File: config.mk
export PLATFORM = asap7
export DESIGN_NAME = univ_mod_counter
export DESIGN_NICKNAME = d
export VERILOG_FILES = /design/src/rtl/counter_pkg.sv /design/src/rtl/mod_step_alu.sv /design/src/rtl/univ_mod_counter.sv
export SDC_FILE = /design/constraint.sdc
export NUM_CORES = 1
export LEC_CHECK = 0
export BUFFER_PORTS_ARGS = -buffer_cell BUFx2_ASAP7_75t_R
export CORE_ASPECT_RATIO = 0.75
export CORE_MARGIN = 1
export CORE_UTILIZATION = 40
export CORNER = BC
export CTS_CLUSTER_SIZE = 12
export DETAILED_ROUTE_END_ITERATION = 16
export PLACE_DENSITY = 0.7
export SLEW_MARGIN = 20
export SYNTH_ARGS = -nofsm -noshare
export SYNTH_HDL_FRONTEND = slang
export SYNTH_SLANG_ARGS = --single-unit
File: constraint.sdc
# times in ps, capacitances in fF
create_clock -name clk -period 620 [get_ports clk]
set_input_delay 155 -clock clk [delete_from_list [all_inputs] [get_ports clk]]
set_output_delay 155 -clock clk [all_outputs]
set_load 1 [all_outputs]
File: src/rtl/counter_pkg.sv
// Shared definitions for the universal modulo counter.
// Holds mode constants and the operation decode used by the top level.
package counter_pkg;

    // Boundary behaviour selected by the SAT parameter
    localparam bit CNT_WRAP = 1'b0;
    localparam bit CNT_SAT  = 1'b1;

    // Operation chosen for one clock edge once priority is resolved.
    // OP_HOLD covers both hdb=0 and en=0.
    typedef enum logic [2:0] {
        OP_CLR  = 3'd0,
        OP_LD   = 3'd1,
        OP_HOLD = 3'd2,
        OP_UP   = 3'd3,
        OP_DN   = 3'd4
    } op_e;

    // Resolve the active-low controls in priority order:
    // clear > load > hold > disable > count (direction from upb).
    function automatic op_e decode_op(
        input logic clrb,
        input logic ldb,
        input logic hdb,
        input logic en,
        input logic upb
    );
        op_e op;
        if (!clrb) begin
            op = OP_CLR;
        end else if (!ldb) begin
            op = OP_LD;
        end else if (!hdb || !en) begin
            op = OP_HOLD;
        end else if (upb) begin
            op = OP_DN;
        end else begin
            op = OP_UP;
        end
        return op;
    endfunction

endpackage

File: src/rtl/mod_step_alu.sv
// Combinational modulo step: next value and boundary flag for one count.
// Ports: q (current), s (clamped step), dn (1=down) -> nxt, ovf.
module mod_step_alu
    import counter_pkg::*;
#(
    parameter int WIDTH  = 8,
    parameter int MODULO = 256,
    parameter bit SAT    = CNT_WRAP
) (
    input  logic [WIDTH-1:0] q,
    input  logic [WIDTH-1:0] s,
    input  logic             dn,
    output logic [WIDTH-1:0] nxt,
    output logic             ovf
);

    // Modulus needs one extra bit when MODULO == 2**WIDTH
    localparam logic [WIDTH:0]   MOD_W = (WIDTH+1)'(MODULO);
    // Truncated modulus: 0 when MODULO == 2**WIDTH, which is still
    // correct for the wrap arithmetic below since it is mod 2**WIDTH.
    localparam logic [WIDTH-1:0] MOD_T = WIDTH'(MODULO);
    localparam logic [WIDTH-1:0] LIMIT = WIDTH'(MODULO - 1);

    logic [WIDTH:0] sum;

    always_comb begin
        sum = {1'b0, q} + {1'b0, s};
        nxt = q;
        ovf = 1'b0;
        if (!dn) begin
            if (sum < MOD_W) begin
                nxt = sum[WIDTH-1:0];
            end else begin
                ovf = 1'b1;
                // Wrapped result is below MODULO, so the WIDTH-bit
                // form of q+s-MODULO is exact.
                nxt = (SAT == CNT_SAT) ? LIMIT : (q + s - MOD_T);
            end
        end else begin
            if (q >= s) begin
                nxt = q - s;
            end else begin
                ovf = 1'b1;
                nxt = (SAT == CNT_SAT) ? '0 : (q + MOD_T - s);
            end
        end
    end

endmodule

File: src/rtl/univ_mod_counter.sv
// Universal modulo counter with step, wrap/saturate, cascade and flags.
// Ports: clk, rstb, en, clrb, ldb, hdb, upb, d, step, cmp -> q, tc, ovf, ld_err, match.
module univ_mod_counter
    import counter_pkg::*;
#(
    parameter int WIDTH  = 8,
    parameter int MODULO = 256,
    parameter bit SAT    = CNT_WRAP
) (
    input  logic             clk,
    input  logic             rstb,
    input  logic             en,
    input  logic             clrb,
    input  logic             ldb,
    input  logic             hdb,
    input  logic             upb,
    input  logic [WIDTH-1:0] d,
    input  logic [WIDTH-1:0] step,
    input  logic [WIDTH-1:0] cmp,
    output logic [WIDTH-1:0] q,
    output logic             tc,
    output logic             ovf,
    output logic             ld_err,
    output logic             match
);

    localparam logic [WIDTH:0]   MOD_W = (WIDTH+1)'(MODULO);
    localparam logic [WIDTH-1:0] LIMIT = WIDTH'(MODULO - 1);

    op_e             op;
    logic [WIDTH-1:0] s;
    logic [WIDTH-1:0] alu_nxt;
    logic             alu_ovf;
    logic             d_big;

    always_comb begin
        op = decode_op(clrb, ldb, hdb, en, upb);
    end

    // A step larger than the range would skip past a full cycle;
    // clamp it so one edge never moves more than MODULO-1.
    assign s     = (step > LIMIT) ? LIMIT : step;
    assign d_big = ({1'b0, d} >= MOD_W);

    mod_step_alu #(
        .WIDTH  (WIDTH),
        .MODULO (MODULO),
        .SAT    (SAT)
    ) u_alu (
        .q   (q),
        .s   (s),
        .dn  (upb),
        .nxt (alu_nxt),
        .ovf (alu_ovf)
    );

    // Flags default to 0 every edge so they pulse for exactly one cycle
    always_ff @(posedge clk) begin
        if (!rstb) begin
            q      <= '0;
            ovf    <= 1'b0;
            ld_err <= 1'b0;
        end else begin
            ovf    <= 1'b0;
            ld_err <= 1'b0;
            unique case (op)
                OP_CLR: begin
                    q <= '0;
                end
                OP_LD: begin
                    q      <= d_big ? LIMIT : d;
                    ld_err <= d_big;
                end
                OP_HOLD: begin
                    q <= q;
                end
                OP_UP, OP_DN: begin
                    q   <= alu_nxt;
                    ovf <= alu_ovf;
                end
                default: begin
                    q <= q;
                end
            endcase
        end
    end

    assign tc    = upb ? (q == '0) : (q == LIMIT);
    assign match = (q == cmp);

endmodule

### Word-level counts from Yosys, hierarchy flattened

Index checks and enable logic that the tools add are counted.

* add/subtract/negate cells: 3
* magnitude comparators: 2
* equal/unequal tests: 5
* muxes and demuxes: 11
* reduce and logical (&&, ||, !) cells: 8

Operators by type and width (count)
* 8-bit one-hot mux with 3 select lines: 1
* 8-bit two-way mux: 2
* 3-bit two-way mux: 4
* 8-bit by 8-bit adder with 9-bit output: 1
* 9-bit less-than comparator (second input constant): 1
* 8-bit adder: 1
* 8-bit equality test: 1
* 8-bit equality test (second input constant): 1
* 8-bit >= comparator: 1
* 8-bit logical NOT: 1
* 8-bit subtractor: 1
* 1-bit two-way mux: 4
* 3-bit by 1-bit equality test with 1-bit output (second input constant): 1
* 3-bit by 2-bit equality test with 1-bit output (second input constant): 1
* 3-bit equality test (second input constant): 1
* 3-bit logical NOT: 1
* 3-bit nonzero test: 1
* 1-bit logical NOT: 2
* 2-bit AND reduction: 1
* 2-bit OR reduction: 1
* 1-bit logical OR: 1

* register bits: 9
* output and inout bits: 12
* word-level logic and storage cells: 31

### Longest topological paths before layout

Gate-level depths: netlist (run 1).

* depth in word-level cells: 8
* gate-level depth with buffers: 10
* depth with buffers taken out: 9

### Cells and area by module

From an unflattened synthesis (run 1), not the netlist that was laid out.

* cells, all modules: 181
* area total of the unflattened synthesis: 21.258 um2

By module, submodules not included
* mod_step_alu: instances 1, cells each 102, area each 11.343 um2, sequential area each 0.000 um2
* univ_mod_counter: instances 1, cells each 79, area each 9.914 um2, sequential area each 2.624 um2

### Worst setup path before layout (run 1)

No wires, ideal clock.

* path type: input port to output port
* start: input upb
* end: output tc
* arrival: 230.8 ps
* slack: 234.2 ps
* stages on the path: 4
* path buffers: 1
* cells stage by stage: BUFx2 AND4x1 AND3x1 AO21x1

* cells in the longest elaborated chain, start to end: 1

RTL lines
* start, declared: line univ_mod_counter.sv:16 `input logic upb,`
* 1-bit two-way mux: line univ_mod_counter.sv:88 `assign tc = upb ? (q == '0) : (q == LIMIT);`
* end, declared: line univ_mod_counter.sv:21 `output logic tc,`

Every way passes these cells.

### Final worst setup path (run 1)

Same ends and word-level chain as after synthesis.

==> reports/qor.csv, run 1 <==
metric;value;unit
endpoint_kind;primary output;
drtIter0Drc;39;
rsz0062_at_grt;no;
layoutNonFillerInstCount;254;
grtUsageTotal;6.93;%
fin_nets;244;
p_switching;0.0308;mW
crit_fanout;15;
grt_first_pass_wirelength;770;µm
m2_length;213;µm
areaGrowthSynthToFinish;15.2;%
pin_count;43;
grt_start_max_net_pins;16;
synth.distinct_cells;36;
postSynthCellCount;178;
ys_seq_area_share;12.5;%
p_sw_share;35.3;%
drcViolationCount;0;
gr-total-overflow;0;
peakVddDrop;0.00100;V
postCtsSetupBuffers;0;
root_buffer;BUFx2;
top_layer_used;M5;
gp_congestion;0.558;
m3WireLength;181;µm
yosysWarnings;1;
clock_sinks;9;
p_int;0.0565;mW
dp.cells;250;
drive_above_1_share;55.2;%
wl_per_cell;1.86;µm
finalSetupTns;0;ps
route.m4.wl;59;µm
seqPwrFrac;30.4;%
cp.required;465;ps
power_frac_comb;50.2;%
clkPwrFrac;19.3;%
finalPower;0.0873;mW
vias_per_cell;6.99;
vias;1776;
maxSlewViolCount;0;
fillers;314;
insertion_delay;29;ps
diodes;0;
grt_pass1_vias;1607;
die_w;10.4;µm
clk_path_buf_depth;2;
synth_area_per_cell;0.118;µm²
hold_path.class;reg -> reg;
postCtsHoldBufs;0;
power.density;3610;nW/µm²
cts_tree;built;
finalCriticalPeriod;408;ps
io_buffers;41;
fp.dieH;8.27;µm
outcome;finished, final reports clean;
first_pass_iters;3;
dp_slack;211;ps
fin_crit_sh;65.8;%
postRouteAntennaNets;0;
hold_viol_final;0;
fin_skew;1.44;ps
p_leak;16.0;nW
totalWireLength;472;µm
htree_levels;1;
cp.arrival;253;ps
async_reset_ff_share;0;%
fin_util;48.9;%
cts_resized;0;
path_class;in -> out;
setup_ws;212;ps
dp_hpwl;381;µm
startpoint_type;primary input;
ys.flop_type;DFFHQNx1;
fmax;2.45;GHz
worst_slew_pin_slew;84.2;ps
relSlewSlack;73.7;%
yosys_register_bits;9;
core;49.4;µm²
cts_buffers;3;
syn_nets;211;
dieArea;85.7;µm²
row_count;22;
synthesis.area;21.0;µm²
cts.clk_slew.worst_paths;14;ps
cap_violations;0;
initial_core_util;42.5;%
finalSetupViolations;0;
-- cell type report --
class	instances	area, µm²	share of cell area (%)
Clock buffer	4	0.292	1.21
Inverter	22	1.06	4.40
Multi-Input combinational cell	133	15.9	65.7
Sequential cell	9	2.62	10.9
Tap cell	44	1.28	5.31
Tie cell	1	0.0437	0.181
Timing Repair Buffer	41	2.99	12.4
-- cell families after synthesis --
kind of cell | after synthesis | synth area share [%]
AO/OA/AOI/OAI | 45 | 27.8
flip-flops | 9 | 12.5
buffers and inverters | 35 | 11.6
AND/OR/NAND/NOR | 56 | 24.4
other | 1 | 0.208
adder cells (fa/ha/maj) | 13 | 8.83
XOR/XNOR | 19 | 14.7
-- placed cells by master, fill, tap and decap left out, types with 6 or more instances in the layout --
cell type	n
AND3x1	8
AND2x2	13
XOR2x2	12
AO21x1	9
MAJx2	11
NAND2x1	7
DFFHQNx1	9
OA211x2	8
BUFx2	45
INVx1	18
OR2x2	6
-- cells in the mapped netlist (3+ instances only) --
cell type | instances | area share [%]
INVx1 | 18 | 3.8
AND2x2 | 13 | 5.4
XOR2x2 | 12 | 9.2
MAJx2 | 11 | 6.9
AO21x1 | 9 | 3.8
DFFHQNx1 | 9 | 13
AND3x1 | 8 | 3.3
OA211x2 | 8 | 4.4
NAND2x1 | 7 | 2.9
OR2x2 | 6 | 2.5
AND4x1 | 5 | 2.4
NOR2x1 | 5 | 2.1
OAI21x1 | 5 | 2.8
OR3x1 | 5 | 2.1
XNOR2x2 | 5 | 3.8
AO221x1 | 4 | 2.8
BUFx2 | 4 | 1.4
BUFx6f | 4 | 2.8
OA21x2 | 4 | 1.9
OA221x2 | 4 | 4.4
OR4x1 | 4 | 1.9
AND5x1 | 3 | 1.7
AO222x2 | 3 | 2.5
BUFx3 | 3 | 1.3
-- sequential cells by signal, summed over array words and instances, names as in the netlist --
name  cells
q         8
ovf       1
-- power by group through the flow --
stage	sequential (mW)	clock (mW)	combinational, mW
after floorplan	0.0252	0	0.0382
after global placement	0.0272	0	0.0437
after detailed placement	0.0272	0	0.0438
after CTS	0.0265	0.0168	0.0439
after global routing	0.0267	0.0177	0.0458
final	0.0266	0.0168	0.0438
-- worst max-delay path: stages --
cell and delay (ps):
BUFx2 27, AND4x1 25, AND3x1 18, AO21x1 13, BUFx2 13
-- final timing paths --
| check | startpoint | slack (ps) | to | depth (start not counted) |
|---|---|---|---|---|
| min | q[7] | 71 | ovf | 2 |
| min reg2reg | q[7] | 71 | ovf | 2 |
| max | upb | 212 | tc | 5 |
| max reg2reg | q[1] | 373 | q[6] | 8 |
-- stage by stage --
step	hold WS [ps]	cell area, µm²
final	71.0	24.2
after global routing	73.9	24.2
after CTS	71.7	24.2
after detailed placement	71.9	23.9
after global placement	71.3	23.9
after floorplan	67.3	21.0
-- routing by layer --
layer / up-vias / GRT usage (%)
M1: 693 / -
M2: 937 / 18.1
M3: 129 / 10.9
M4: 17 / 3.36
M5: 0 / 1.62
M6: 0 / 0
M7: - / 0
(Power assumes the default switching activity.)
==> run 2, diff against run 1 <==
==> constraint.sdc (replaced) <==
# times in ps, capacitances in fF
create_clock -name clk -period 421 [get_ports clk]
set_input_delay 105.25 -clock clk [delete_from_list [all_inputs] [get_ports clk]]
set_output_delay 105.25 -clock clk [all_outputs]
set_load 1 [all_outputs]
==> reports/qor.csv, run 2 (synthesized netlist as in run 1, its figures left out) <==
metric;value;unit
postCtsHoldBufs;0;
setup_ws;113;ps
root_buffer;BUFx2;
drtIter0Drc;42;
postRouteAntennaNets;0;
multiInputGateArea;15.9;µm²
hold_path.class;reg -> reg;
gp_congestion;0.556;
regMostFlops;q;
die_w;10.4;µm
postCtsSetupBuffers;0;
row_count;22;
ff_latch_area;2.62;µm²
dieArea;85.7;µm²
largest_reg_flops;8;
dp_slack;111;ps
fp.dieH;8.27;µm
m3WireLength;171;µm
dp.cells;250;
outcome;finished, final reports clean;
route.m4.wl;62;µm
startpoint_type;primary input;
fillers;275;
grt_pass1_vias;1548;
m2_length;205;µm
grt_start_max_net_pins;16;
cp.arrival;203;ps
diodes;0;
p_leak;16.0;nW
grtUsageTotal;6.50;%
crit_fanout;15;
hold_viol_final;0;
critPathLaunch;upb;
rsz0062_at_grt;no;
vias;1717;
drive_above_1_share;55.2;%
io_buffers;41;
hp-start;q[7];
cts_tree;built;
fin_skew;1.42;ps
grt_first_pass_wirelength;716;µm
fin_crit_sh;73.2;%
cts_resized;0;
initial_core_util;42.5;%
core;49.4;µm²
final_cell_mix;BUFx2 (45), INVx1 (18), AND2x2 (13);
totalWireLength;456;µm
power.density;5290;nW/µm²
finalCriticalPeriod;308;ps
gr-total-overflow;0;
timing.rr.start;q[1];
htree_levels;1;
areaGrowthSynthToFinish;15.2;%
path_class;in -> out;
cp.required;316;ps
top_layer_used;M5;
dp_hpwl;371;µm
wl_per_cell;1.80;µm
drcViolationCount;0;
clk_path_buf_depth;2;
first_pass_iters;3;
relSlewSlack;74.2;%
largest_registers;q x8, ovf x1;
fin_nets;244;
clock_sinks;9;
peakVddDrop;0.00159;V
endpoint_kind;primary output;
insertion_delay;29;ps
fin_util;48.9;%
cts.clk_slew.worst_paths;13;ps
cts_buffers;3;
vias_per_cell;6.76;
finalSetupViolations;0;
cap_violations;0;
finalSetupTns;0;ps
worst_slew_pin_slew;82.7;ps
pin_count;43;
fmax;3.25;GHz
layout_commonest_cell;BUFx2;
maxSlewViolCount;0;
layoutNonFillerInstCount;254;
run 2: cell counts in the layout (fill, tap and decap cells not counted):
Identical to the previous run, type by type.
run 2: worst max-delay path, cell delays in order:
cell and delay, ps:
BUFx2 26, AND4x1 25, AND3x1 18, AO21x1 13
BUFx2 13
run 2: power by group:
group	leakage, nW	internal (mW)	switching (mW)
logic	14.4	0.0364	0.0282
registers	1.47	0.0343	0.00484
clock network	0.174	0.0126	0.0117
run 2: metal layers:
layer	vias up	track usage, %
M1	693	-
M2	879	16.4
M3	125	10.4
M4	20	3.46
M5	0	1.62
M6	0	0
M7	-	0
run 2: final cells by class:
cell class,instances,share of cell area (%)
sequential,9,10.9
tap,44,5.31
inverter,22,4.40
clock buffer,4,1.21
tie,1,0.181
timing repair buffer,41,12.4
multi-input combinational,133,65.7
run 2: path summary, 6_finish.rpt:
check             slack [ps]  cells after the start   end
setup reg to reg         174                      8  q[6]
setup / recovery         113                      5    tc
hold reg to reg           71                      2   ovf
hold / removal            71                      2   ovf
run 2: metrics by stage:
step	instance area, µm²	power, mW	hold slack, ps
5_1_grt	24.2	0.132	72.8
2_1_floorplan	21.0	0.0933	67.3
4_1_cts	24.2	0.128	72.0
3_5_place_dp	23.9	0.104	72.3
6_report	24.2	0.128	71.1
3_3_place_gp	23.9	0.104	72.1
